--- config.mk ---
export PLATFORM = ihp-sg13g2
export DESIGN_NAME = par_bus_target_flat
export DESIGN_NICKNAME = d
export VERILOG_FILES = /design/src/rtl/par_bus_pkg.sv /design/src/rtl/par_bus_if.sv /design/src/rtl/par_bus_fifo.sv /design/src/rtl/par_bus_target.sv /design/src/flat_wrapper.sv
export SDC_FILE = /design/constraint.sdc
export NUM_CORES = 1
export LEC_CHECK = 0
export BUFFER_PORTS_ARGS = -buffer_cell sg13g2_buf_4
export CELL_PAD_IN_SITES_DETAIL_PLACEMENT = 1
export CELL_PAD_IN_SITES_GLOBAL_PLACEMENT = 1
export CORE_AREA = 18 18 161 270
export DETAILED_ROUTE_END_ITERATION = 16
export DIE_AREA = 0 0 179 288
export PLACE_DENSITY_LB_ADDON = 0.1
export RECOVER_POWER = 25
export SLEW_MARGIN = 10
export SYNTH_ARGS = -nofsm -noshare
export SYNTH_HDL_FRONTEND = slang
export SYNTH_SLANG_ARGS = --single-unit
--- constraint.sdc ---
create_clock -name clk -period 5.6 [get_ports clk]
set_clock_uncertainty 0.05 [all_clocks]
set_input_delay 0.28 -clock clk [delete_from_list [all_inputs] [get_ports clk]]
set_output_delay 0.28 -clock clk [all_outputs]
set_load 0.01 [all_outputs]
--- src/rtl/par_bus_pkg.sv ---
// Shared command encoding and error classification for the parallel bus target.
package par_bus_pkg;

  localparam int CMD_W = 2;

  typedef enum logic [CMD_W-1:0] {
    NOP   = 2'd0,
    READ  = 2'd1,
    WRITE = 2'd2,
    RSVD  = 2'd3
  } bus_cmd_e;

  // RSVD is always an error; READ/WRITE only when the address misses storage.
  function automatic logic cmd_is_err(input bus_cmd_e cmd, input logic in_range);
    return (cmd == RSVD) || (((cmd == READ) || (cmd == WRITE)) && !in_range);
  endfunction

endpackage

--- src/rtl/par_bus_if.sv ---
// Request/response bus between an initiator (master) and par_bus_target (slave).
interface par_bus_if #(
  parameter int ADDR_W = 8,
  parameter int DATA_W = 8,
  parameter int CNT_W  = 8
) ();
  import par_bus_pkg::*;

  logic              req_valid;
  logic              req_ready;
  bus_cmd_e          req_cmd;
  logic [ADDR_W-1:0] req_addr;
  logic [DATA_W-1:0] req_data;
  logic              rsp_valid;
  logic              rsp_ready;
  logic [DATA_W-1:0] rsp_data;
  logic              rsp_err;
  logic [CNT_W-1:0]  err_count;

  modport master (
    output req_valid, req_cmd, req_addr, req_data, rsp_ready,
    input  req_ready, rsp_valid, rsp_data, rsp_err, err_count
  );

  modport slave (
    input  req_valid, req_cmd, req_addr, req_data, rsp_ready,
    output req_ready, rsp_valid, rsp_data, rsp_err, err_count
  );

endinterface

--- src/rtl/par_bus_fifo.sv ---
// Request queue: registered storage, so a pushed entry reaches the head one edge later.
module par_bus_fifo #(
  parameter int WIDTH = 8,
  parameter int DEPTH = 4
) (
  input  logic             clk,
  input  logic             rst,
  input  logic             push,
  input  logic [WIDTH-1:0] push_data,
  input  logic             pop,
  output logic [WIDTH-1:0] head_data,
  output logic             full,
  output logic             empty
);
  localparam int PTR_W = (DEPTH > 1) ? $clog2(DEPTH) : 1;
  localparam logic [PTR_W:0] DEPTH_CNT = (PTR_W + 1)'(DEPTH);

  logic [WIDTH-1:0] store_q [DEPTH];
  logic [WIDTH-1:0] store_d [DEPTH];
  logic [PTR_W-1:0] wr_ptr_q, wr_ptr_d;
  logic [PTR_W-1:0] rd_ptr_q, rd_ptr_d;
  logic [PTR_W:0]   count_q, count_d;
  logic             do_push, do_pop;

  // Full is purely occupancy-based; a same-cycle pop never frees a slot early.
  assign full      = (count_q == DEPTH_CNT);
  assign empty     = (count_q == '0);
  assign do_push   = push && !full;
  assign do_pop    = pop && !empty;
  assign head_data = store_q[rd_ptr_q];

  always_comb begin
    store_d  = store_q;
    wr_ptr_d = wr_ptr_q;
    rd_ptr_d = rd_ptr_q;
    if (do_push) begin
      store_d[wr_ptr_q] = push_data;
      wr_ptr_d          = wr_ptr_q + PTR_W'(1);
    end
    if (do_pop) begin
      rd_ptr_d = rd_ptr_q + PTR_W'(1);
    end
    count_d = count_q + (PTR_W + 1)'(do_push) - (PTR_W + 1)'(do_pop);
  end

  always_ff @(posedge clk or posedge rst) begin
    if (rst) begin
      store_q  <= '{default: '0};
      wr_ptr_q <= '0;
      rd_ptr_q <= '0;
      count_q  <= '0;
    end else begin
      store_q  <= store_d;
      wr_ptr_q <= wr_ptr_d;
      rd_ptr_q <= rd_ptr_d;
      count_q  <= count_d;
    end
  end

endmodule

--- src/rtl/par_bus_target.sv ---
// Memory-backed bus target: queued requests, word storage, one held read response.
module par_bus_target
  import par_bus_pkg::*;
#(
  parameter int ADDR_W     = 8,
  parameter int DATA_W     = 8,
  parameter int MEM_DEPTH  = 16,
  parameter int FIFO_DEPTH = 4,
  parameter int CNT_W      = 8
) (
  input logic      clk,
  input logic      rst,
  par_bus_if.slave bus
);
  localparam int ENTRY_W = CMD_W + ADDR_W + DATA_W;
  localparam int IDX_W   = (MEM_DEPTH > 1) ? $clog2(MEM_DEPTH) : 1;
  localparam logic [ADDR_W:0] MEM_LIMIT = (ADDR_W + 1)'(MEM_DEPTH);

  logic [ENTRY_W-1:0] head;
  logic               fifo_full, fifo_empty, pop;
  bus_cmd_e           head_cmd;
  logic [ADDR_W-1:0]  head_addr;
  logic [DATA_W-1:0]  head_wdata;
  logic               in_range;
  logic [IDX_W-1:0]   mem_idx;

  logic [DATA_W-1:0]  mem_q [MEM_DEPTH];
  logic [DATA_W-1:0]  mem_d [MEM_DEPTH];
  logic               rsp_valid_q, rsp_valid_d;
  logic [DATA_W-1:0]  rsp_data_q, rsp_data_d;
  logic               rsp_err_q, rsp_err_d;
  logic [CNT_W-1:0]   err_count_q, err_count_d;

  par_bus_fifo #(
    .WIDTH(ENTRY_W),
    .DEPTH(FIFO_DEPTH)
  ) u_fifo (
    .clk      (clk),
    .rst      (rst),
    .push     (bus.req_valid),
    .push_data({bus.req_cmd, bus.req_addr, bus.req_data}),
    .pop      (pop),
    .head_data(head),
    .full     (fifo_full),
    .empty    (fifo_empty)
  );

  assign head_cmd   = bus_cmd_e'(head[ENTRY_W-1 -: CMD_W]);
  assign head_addr  = head[DATA_W +: ADDR_W];
  assign head_wdata = head[DATA_W-1:0];
  assign in_range   = ({1'b0, head_addr} < MEM_LIMIT);
  assign mem_idx    = head_addr[IDX_W-1:0];

  // Only a READ needs the response slot; it may reuse it on the handshake edge.
  assign pop = !fifo_empty && ((head_cmd != READ) || !rsp_valid_q || bus.rsp_ready);

  always_comb begin
    mem_d       = mem_q;
    rsp_valid_d = rsp_valid_q;
    rsp_data_d  = rsp_data_q;
    rsp_err_d   = rsp_err_q;
    err_count_d = err_count_q;
    if (rsp_valid_q && bus.rsp_ready) begin
      rsp_valid_d = 1'b0;
    end
    if (pop) begin
      unique case (head_cmd)
        READ: begin
          rsp_valid_d = 1'b1;
          rsp_data_d  = in_range ? mem_q[mem_idx] : '0;
          rsp_err_d   = !in_range;
        end
        WRITE: begin
          if (in_range) begin
            mem_d[mem_idx] = head_wdata;
          end
        end
        default: ;
      endcase
      if (cmd_is_err(head_cmd, in_range) && (err_count_q != '1)) begin
        err_count_d = err_count_q + CNT_W'(1);
      end
    end
  end

  always_ff @(posedge clk or posedge rst) begin
    if (rst) begin
      mem_q       <= '{default: '0};
      rsp_valid_q <= 1'b0;
      rsp_data_q  <= '0;
      rsp_err_q   <= 1'b0;
      err_count_q <= '0;
    end else begin
      mem_q       <= mem_d;
      rsp_valid_q <= rsp_valid_d;
      rsp_data_q  <= rsp_data_d;
      rsp_err_q   <= rsp_err_d;
      err_count_q <= err_count_d;
    end
  end

  assign bus.req_ready = !fifo_full;
  assign bus.rsp_valid = rsp_valid_q;
  assign bus.rsp_data  = rsp_data_q;
  assign bus.rsp_err   = rsp_err_q;
  assign bus.err_count = err_count_q;

endmodule
--- src/flat_wrapper.sv ---
// flat-port wrapper written by rule: the top's interface ports become plain ports
module par_bus_target_flat import par_bus_pkg::*;
#(
  parameter int ADDR_W     = 8,
  parameter int DATA_W     = 8,
  parameter int MEM_DEPTH  = 16,
  parameter int FIFO_DEPTH = 4,
  parameter int CNT_W      = 8
)
  (clk, rst, bus_req_valid, bus_req_cmd, bus_req_addr, bus_req_data, bus_rsp_ready, bus_req_ready, bus_rsp_valid, bus_rsp_data, bus_rsp_err, bus_err_count);
  par_bus_if #(.ADDR_W(ADDR_W), .DATA_W(DATA_W), .CNT_W(CNT_W)) bus_i ();
  input logic clk;
  input logic rst;
  input wire logic [$bits(bus_i.req_valid)-1:0] bus_req_valid;
  input wire logic [$bits(bus_i.req_cmd)-1:0] bus_req_cmd;
  input wire logic [$bits(bus_i.req_addr)-1:0] bus_req_addr;
  input wire logic [$bits(bus_i.req_data)-1:0] bus_req_data;
  input wire logic [$bits(bus_i.rsp_ready)-1:0] bus_rsp_ready;
  output wire logic [$bits(bus_i.req_ready)-1:0] bus_req_ready;
  output wire logic [$bits(bus_i.rsp_valid)-1:0] bus_rsp_valid;
  output wire logic [$bits(bus_i.rsp_data)-1:0] bus_rsp_data;
  output wire logic [$bits(bus_i.rsp_err)-1:0] bus_rsp_err;
  output wire logic [$bits(bus_i.err_count)-1:0] bus_err_count;
  assign bus_i.req_valid = bus_req_valid;
  assign bus_i.req_cmd = bus_req_cmd;
  assign bus_i.req_addr = bus_req_addr;
  assign bus_i.req_data = bus_req_data;
  assign bus_i.rsp_ready = bus_rsp_ready;
  assign bus_req_ready = bus_i.req_ready;
  assign bus_rsp_valid = bus_i.rsp_valid;
  assign bus_rsp_data = bus_i.rsp_data;
  assign bus_rsp_err = bus_i.rsp_err;
  assign bus_err_count = bus_i.err_count;
  par_bus_target #(.ADDR_W(ADDR_W), .DATA_W(DATA_W), .MEM_DEPTH(MEM_DEPTH), .FIFO_DEPTH(FIFO_DEPTH), .CNT_W(CNT_W)) u_core (.clk(clk), .rst(rst), .bus(bus_i));
endmodule
==> impl_metrics.toml, run 1 <==
[pwr]
power.density_nw_per_um2 = 324
peakVddDrop_v = 0.00398
power_mw = 6.69
power.static_leakage_nw = 1040

[synth]
syn-cell-area_um2 = 18500
yosysWarnings = 1
ys_seq_area_share_pct = 59.5
ys.flop_type = "dfrbpq_1"
ys_ff_latch = 225
synth.distinct_cells = 31
synthCells = 675
syn_avg_cell_area_um2 = 27.4
synth_fp_nets = 697

[clock_network]
htree_levels = 3
clock_tree.buffer_depth = 3
numCtsBuffers = 38
clock_latency_ns = 0.28
postCtsSetupBuffers = 0
cts_hold_buf = 0
path_clk_slew_ns = 0.02
cts_root_buf = "buf_8"
cts.sinks = 225
cts_tree = "built"
cts_resized = 0

[cells_and_area]
synthToLayoutAreaGrowth_pct = 11.4
finalNetCount = 791
design_area_um2 = 20600
final_cell_mix = "dfrbpq_1 (225), mux2_1 (201), buf_1 (87)"
n_antenna_cell = 0
fin_cells = 772
layout_commonest_cell = "dfrbpq_1"
drive_gt1_share_pct = 8.29
post-route-util_pct = 58.0

[sta]
timing.final.crit_share_pct = 44.6
fmax_ghz = 0.400
finalSetupViolCount = 0
setup_slack_ns = 3.10
hold_viol_final = 0
relSlewSlack_pct = 75.6
rsz0062_at_grt = "no"
worst-slew-pin-transition_ns = 0.613
post-route-min-period_ns = 2.50
setup_tns_ns = 0
drv_fanout = 0
whs_ns = 0.152
report.final.slew_viol_count = 0

[floorplanning]
core_area_um2 = 35600
start_util_pct = 52.1
tap_cells = 0
num_rows = 66
die_h_um = 288
ioPinCount = 41
dieArea_um2 = 51600
die_w_um = 179

[route]
top_layer = "Metal4"
avgViaCountPerCell = 7.71
drt_iter0_markers = 270
drtPass1Iterations = 5
via_count = 5951
wl_per_cell_um = 44.3
dr_wl_metal4_um = 947
antenna_left = 0
finalWirelength_um = 34200
wl_metal3_um = 12600
drt-metal2-wl_um = 20600
drc = 0

[global_routing]
grt_usage_pct = 8.95
overflow = 0
grt_pass1_vias = 6558
antenna_found_initial = 0
grt_pass1_wl_um = 52200
grt_max_degree = 9

[min_path]
min_path_type = "input port to register"

[setup_path]
crit_arrival_ns = 2.62
path_class = "register to register"
endpoint_kind = "register"
required_ns = 5.72
cp-start-kind = "register"
path_max_fanout = 8

[place]
place_congestion = 0.482
hpwl_um = 25800
dp.cells = 729
postPlaceCellArea_um2 = 19000
io_buffer_count = 40
place_ws_ns = 3.13

[status]
status = "finished clean"

[run]
drv_cap = 0
area by class of cell:
cell class                      count  area [um^2]
Clock buffer                       42         1710
Clock inverter                      1         5.44
Fill cell                        1871        14900
Inverter                            9         49.0
Multi-Input combinational cell    376         6760
Sequential cell                   225        11000
Timing Repair Buffer              119         1100
registers in the layout (all words and copies together) (netlist names):
| signal | flops |
|---|---|
| u_core.bus.err_count | 8 |
| u_core.bus.rsp_data | 8 |
| u_core.bus.rsp_err | 1 |
| u_core.bus.rsp_valid | 1 |
| u_core.mem_q | 128 |
| u_core.u_fifo.count_q | 3 |
| u_core.u_fifo.rd_ptr_q | 2 |
| u_core.u_fifo.store_q | 72 |
| u_core.u_fifo.wr_ptr_q | 2 |
power breakdown:
group / internal (mW) / total [mW] / switching [mW]
sequential: 3.01 / 3.23 / 0.226
combinational: 1.11 / 2.00 / 0.893
clock: 0.973 / 1.45 / 0.481
synth_stat cells, drive strengths merged, types with 3 or more instances:
cell type,n,share of area [%]
nor4,4,0.24
nand2,16,0.63
a21o,8,0.55
nor2,5,0.22
dfrbpq,225,60
and2,10,0.49
a21oi,10,0.52
nor3,7,0.34
nand3,10,0.49
o21ai,3,0.15
and3,4,0.27
buf,65,3.7
nor2b,4,0.20
a22oi,16,0.94
inv,9,0.26
xnor2,12,0.94
nand2b,3,0.15
mux2,201,20
mux4,47,9.7
nand4,7,0.41
path summary, 6_finish.rpt:
path	start	to	slack (ns)	cells past startpoint
setup / recovery	u_core.u_fifo.rd_ptr_q[0]	u_core.bus.rsp_data[0]	3.10	8
hold reg to reg	u_core.bus.rsp_err	u_core.bus.rsp_err	0.24	2
hold / removal	bus_req_data[3]	u_core.u_fifo.store_q[57]	0.15	2
setup reg to reg	u_core.u_fifo.rd_ptr_q[0]	u_core.bus.rsp_data[0]	3.10	8
min in group asynchronous	rst	u_core.bus.err_count[0]	0.35	2
max in group asynchronous	rst	u_core.mem_q[50]	3.65	8
critical path, cell delays in order (launching register included):
cell and delay [ns]:
dfrbpq_1 0.22, mux4_1 0.36, buf_1 0.30, buf_1 0.38, buf_1 0.38, mux4_1 0.37
a22oi_1 0.12, a21oi_1 0.09, a21o_1 0.12
kinds of logic (layout without fill, tap and decap cells):
| family | after synthesis | in the layout | synth area share (%) |
|---|---|---|---|
| AOI/OAI and AO/OA | 39 | 39 | 2.31 |
| xor gates and xnor gates | 13 | 13 | 1.02 |
| buffers and inverters | 74 | 171 | 3.97 |
| DFF | 225 | 225 | 59.5 |
| muxes | 248 | 248 | 29.4 |
| and+or+nand+nor | 76 | 76 | 3.84 |
routing by layer:
metal / track usage, % / vias up
Metal1: - / 2899
Metal3: 11.8 / 79
Metal2: 24.8 / 2973
Metal5: 0 / -
Metal4: 0.327 / 0
(Power assumes the default switching activity.)
==> run 2, diff against run 1 <==
Clock period 5.6 ns to 2.4 ns, I/O delays scaled along.
==> impl_metrics.toml, run 2 (same netlist as run 1, synthesis figures left out) <==
[status]
status = "finished clean"

[route]
via_count = 6134
finalWirelength_um = 34200
drt_iter0_markers = 361
avgViaCountPerCell = 7.56
drc = 0
drtPass1Iterations = 4
antenna_left = 0
wl_per_cell_um = 42.2

[pwr]
power_mw = 15.7
switching_share_pct = 23.8
p_int_mw = 11.9
power.density_nw_per_um2 = 739
switchingPower_mw = 3.73
pwr-share-comb_pct = 30.0
p_seq_share_pct = 48.3
clockPowerShare_pct = 21.7
power.static_leakage_nw = 1010
peakVddDrop_v = 0.00630

[sta]
worst-slew-pin-transition_ns = 0.533
relSlewSlack_pct = 78.7
fmax_ghz = 0.493
setup_tns_ns = 0
whs_ns = 0.0314
report.final.slew_viol_count = 0
rsz0062_at_grt = "no"
post-route-min-period_ns = 2.03
drv_fanout = 0
hold_viol_final = 0
finalSetupViolCount = 0
timing.final.crit_share_pct = 84.5

[cells_and_area]
n_antenna_cell = 0
synthToLayoutAreaGrowth_pct = 14.3
top_regs = "u_core.mem_q: 128 flops, u_core.u_fifo.store_q: 72 flops"
finalNetCount = 830
largest_reg_flops = 128
drive_gt1_share_pct = 11.1
fin_cells = 811
final_cell_mix = "dfrbpq_1 (225), mux2_1 (201), buf_1 (93)"
top_register = "u_core.mem_q"
layout_commonest_cell = "dfrbpq_1"

[place]
place_congestion = 0.472
dp.cells = 750
hpwl_um = 25800
io_buffer_count = 40

[floorplanning]
ioPinCount = 41
die_w_um = 179
die_h_um = 288
num_rows = 66
tap_cells = 0
core_area_um2 = 35600
start_util_pct = 52.1
dieArea_um2 = 51600

[global_routing]
grt_pass1_vias = 6645
antenna_found_initial = 0
grt_pass1_wl_um = 51900
grt_max_degree = 9
grt_usage_pct = 8.89
overflow = 0

[clock_network]
cts_tree = "built"
htree_levels = 3
cts.sinks = 225
postCtsSetupBuffers = 0
clock_latency_ns = 0.29
clock_tree.buffer_depth = 3
path_clk_slew_ns = 0.02
numCtsBuffers = 38
cts_root_buf = "buf_8"

[run]
drv_cap = 0

[min_path]
min_path_type = "input port to register"

[setup_path]
cp-start-kind = "register"
required_ns = 2.51
path_max_fanout = 8
path_class = "register to register"
endpoint_kind = "register"
crit_arrival_ns = 2.14
-- run 2: cell count changes in the layout (fill, tap and decap cells not counted), sizes merged --
cell,change
dlygate4sd3,+18
buf,+31
dlygate4sd2,-10
-- run 2: layout make-up --
type | instances | area [um^2]
flip-flops and latches | 225 | 11000
clock inverters | 1 | 5.44
fillers | 1875 | 14400
repair buffers | 158 | 1610
multi-input cells | 376 | 6770
inverters | 9 | 49.0
clock buffers | 42 | 1710
-- run 2: through the flow --
step | area [um^2] | utilization, % | setup WS [ns]
floorplan | 18500 | - | 0.0921
global placement | 19200 | 53.9 | 0.438
detailed placement | 19200 | 53.9 | 0.367
CTS | 21200 | 59.5 | 0.326
global route | 21200 | 59.5 | 0.152
finish | 21200 | 59.5 | 0.372
-- run 2: path summary, 6_finish.rpt --
kind	from	end	slack (ns)	cells after the start
worst max-delay path	u_core.u_fifo.rd_ptr_q[0]	u_core.bus.err_count[3]	0.37	6
worst min-delay path	bus_rsp_ready	u_core.bus.rsp_valid	0.03	3
worst max register to register	u_core.u_fifo.rd_ptr_q[0]	u_core.bus.err_count[3]	0.37	6
worst min register to register	u_core.bus.err_count[4]	u_core.bus.err_count[4]	0.25	1
max in group asynchronous	rst	u_core.u_fifo.store_q[66]	1.04	6
min in group asynchronous	rst	u_core.mem_q[90]	0.45	3
-- run 2: power groups by stage --
| stage | logic, mW | clock network, mW | registers [mW] |
|---|---|---|---|
| final | 4.70 | 3.39 | 7.56 |
| after global routing | 5.02 | 3.54 | 7.67 |
| after CTS | 4.73 | 3.41 | 7.57 |
| after detailed placement | 4.68 | 0 | 7.61 |
| after global placement | 4.58 | 0 | 7.53 |
| after floorplan | 3.71 | 0 | 7.40 |
-- run 2: metal layers --
layer	routed length (um)	GRT usage, %	vias to the layer above
Metal1	-	-	2999
Metal4	666	0.0923	0
Metal5	0	0	-
Metal3	12300	11.4	86
Metal2	21200	25.3	3049
-- run 2: repair_timing --
item	in CTS	in global routing
hold buffers	18	0
gates resized for setup	0	0
endpoints found under the hold margin	71	0
-- run 2: worst max-delay path, stage by stage, from the launching register on --
cell and delay [ns]:
dfrbpq_1 0.32, buf_1 0.24, mux4_1 0.33, nor2b_1 0.13, a221oi_1 0.46, nand4_1 0.24, xnor2_1 0.13
==> run 3, diff against run 2 <==
Settings changed: CORE_AREA 18 18 161 270 to 18 18 168 282, DIE_AREA 0 0 179 288 to 0 0 186 300.
Clock period 2.4 ns to 1.85 ns, I/O delays scaled along.
==> impl_metrics.toml, run 3 (same netlist as run 1, synthesis figures left out) <==
[sta]
drv_fanout = 0
finalSetupViolCount = 0
relSlewSlack_pct = 80.5
setup_slack_ns = 0.148
timing.final.crit_share_pct = 92.0
hold_viol_final = 0
whs_ns = 0.0710
rsz0062_at_grt = "no"
report.final.slew_viol_count = 0
post-route-min-period_ns = 1.70
worst-slew-pin-transition_ns = 0.489
fmax_ghz = 0.588
setup_tns_ns = 0

[setup_path]
reg2reg_depth = 6
r2r_slack_ns = 0.15
required_ns = 1.97
crit_arrival_ns = 1.82
path_max_fanout = 8
path_class = "register to register"
endpoint_kind = "register"
cp-start-kind = "register"

[clock_network]
numCtsBuffers = 38
htree_levels = 3
clock_latency_ns = 0.29
path_clk_slew_ns = 0.02
cts_tree = "built"
clock_tree.buffer_depth = 3
cts_root_buf = "buf_8"
cts.sinks = 225

[pwr]
power.density_nw_per_um2 = 962
switchingPower_mw = 4.92
clockPowerShare_pct = 21.3
p_seq_share_pct = 47.3
peakVddDrop_v = 0.00915
p_int_mw = 15.8
power.static_leakage_nw = 1220
switching_share_pct = 23.8
pwr-share-comb_pct = 31.4

[floorplanning]
dieArea_um2 = 55800
tap_cells = 0
ioPinCount = 41
core_area_um2 = 39100
num_rows = 69
start_util_pct = 47.4
die_w_um = 186
die_h_um = 300

[cells_and_area]
fillers = 2109
top_register = "u_core.mem_q"
final_cell_mix = "dfrbpq_1 (224), mux2_1 (201), buf_1 (86)"
top_regs = "u_core.mem_q: 128 flops, u_core.u_fifo.store_q: 72 flops"
drive_gt1_share_pct = 14.3
n_antenna_cell = 0
synthToLayoutAreaGrowth_pct = 16.3
finalNetCount = 852
largest_reg_flops = 128
layout_commonest_cell = "dfrbpq_1"
fin_cells = 833

[place]
hpwl_um = 26500
io_buffer_count = 40
place_ws_ns = 0.0175
dp.cells = 765
place_congestion = 0.486

[run]
drv_cap = 0

[global_routing]
grt_pass1_vias = 6771
grt_pass1_wl_um = 53600
grt_usage_pct = 8.55
antenna_found_initial = 0
grt_max_degree = 9
overflow = 0

[route]
drt_iter0_markers = 262
wl_per_cell_um = 41.8
finalWirelength_um = 34800
avgViaCountPerCell = 7.39
antenna_left = 0
drc = 0
via_count = 6156
drtPass1Iterations = 4

[min_path]
min_path_type = "input port to register"
hold_depth = 4

[status]
status = "finished clean"
-- run 3: changes by cell type in the layout (fill, tap and decap cells not counted) --
cell,delta
buf_1,-7
buf_4,+7
dfrbpq_1,-1
buf_2,+13
dlygate4sd3_1,+1
buf_8,+8
dfrbpq_2,+1
-- run 3: area by class of cell --
class | count | area [um^2] | area share, %
Inverter | 9 | 49.0 | 0.227
Sequential cell | 225 | 11000 | 51.2
Multi-Input combinational cell | 376 | 6770 | 31.4
Clock buffer | 42 | 1710 | 7.93
Timing Repair Buffer | 180 | 1990 | 9.22
Clock inverter | 1 | 5.44 | 0.0253
-- run 3: power by group through the flow --
stage	logic, mW	clock network (mW)	registers (mW)
finish	6.50	4.40	9.81
global placement	6.26	0	9.77
global route	6.96	4.61	9.96
floorplan	4.81	0	9.58
detailed placement	6.42	0	9.87
CTS	6.46	4.44	9.82
-- run 3: path summary, 6_finish.rpt --
path	startpoint	to
max	u_core.u_fifo.rd_ptr_q[1]	u_core.bus.err_count[6]
min	bus_req_valid	u_core.u_fifo.wr_ptr_q[0]
max reg2reg	u_core.u_fifo.rd_ptr_q[1]	u_core.bus.err_count[6]
min reg2reg	u_core.bus.rsp_err	u_core.bus.rsp_err
max in group asynchronous	rst	u_core.mem_q[113]
min in group asynchronous	rst	u_core.u_fifo.store_q[45]
-- run 3: repair_timing --
action                                 4_1_cts  5_1_grt
resized for setup                            0        4
hold buffers                                19        0
setup endpoints to repair                    0      100
setup buffers                                0        6
endpoints found under the hold margin       73        0
-- run 3: routing by layer --
layer   vias up  global-route usage [%]  wire length (um)
Metal4        2                  0.0392               816
Metal1     3038                       -                 -
Metal3       63                    10.9             12800
Metal5        -                       0                34
Metal2     3053                    24.7             21200
-- run 3: through the flow --
step | power [mW] | cell area, um^2 | utilization, %
final | 20.7 | 21500 | 55.1
after global placement | 16.0 | 19500 | 49.8
after CTS | 20.7 | 21500 | 55.0
after floorplan | 14.4 | 18500 | -
after global routing | 21.5 | 21500 | 55.1
after detailed placement | 16.3 | 19500 | 49.8
-- run 3: worst max-delay path, cell delays in order (launching register included) --
cell,delay [ns]
dfrbpq_1,0.29
buf_1,0.18
mux4_1,0.35
a221oi_1,0.25
buf_2,0.18
nand4_1,0.15
xnor2_1,0.12
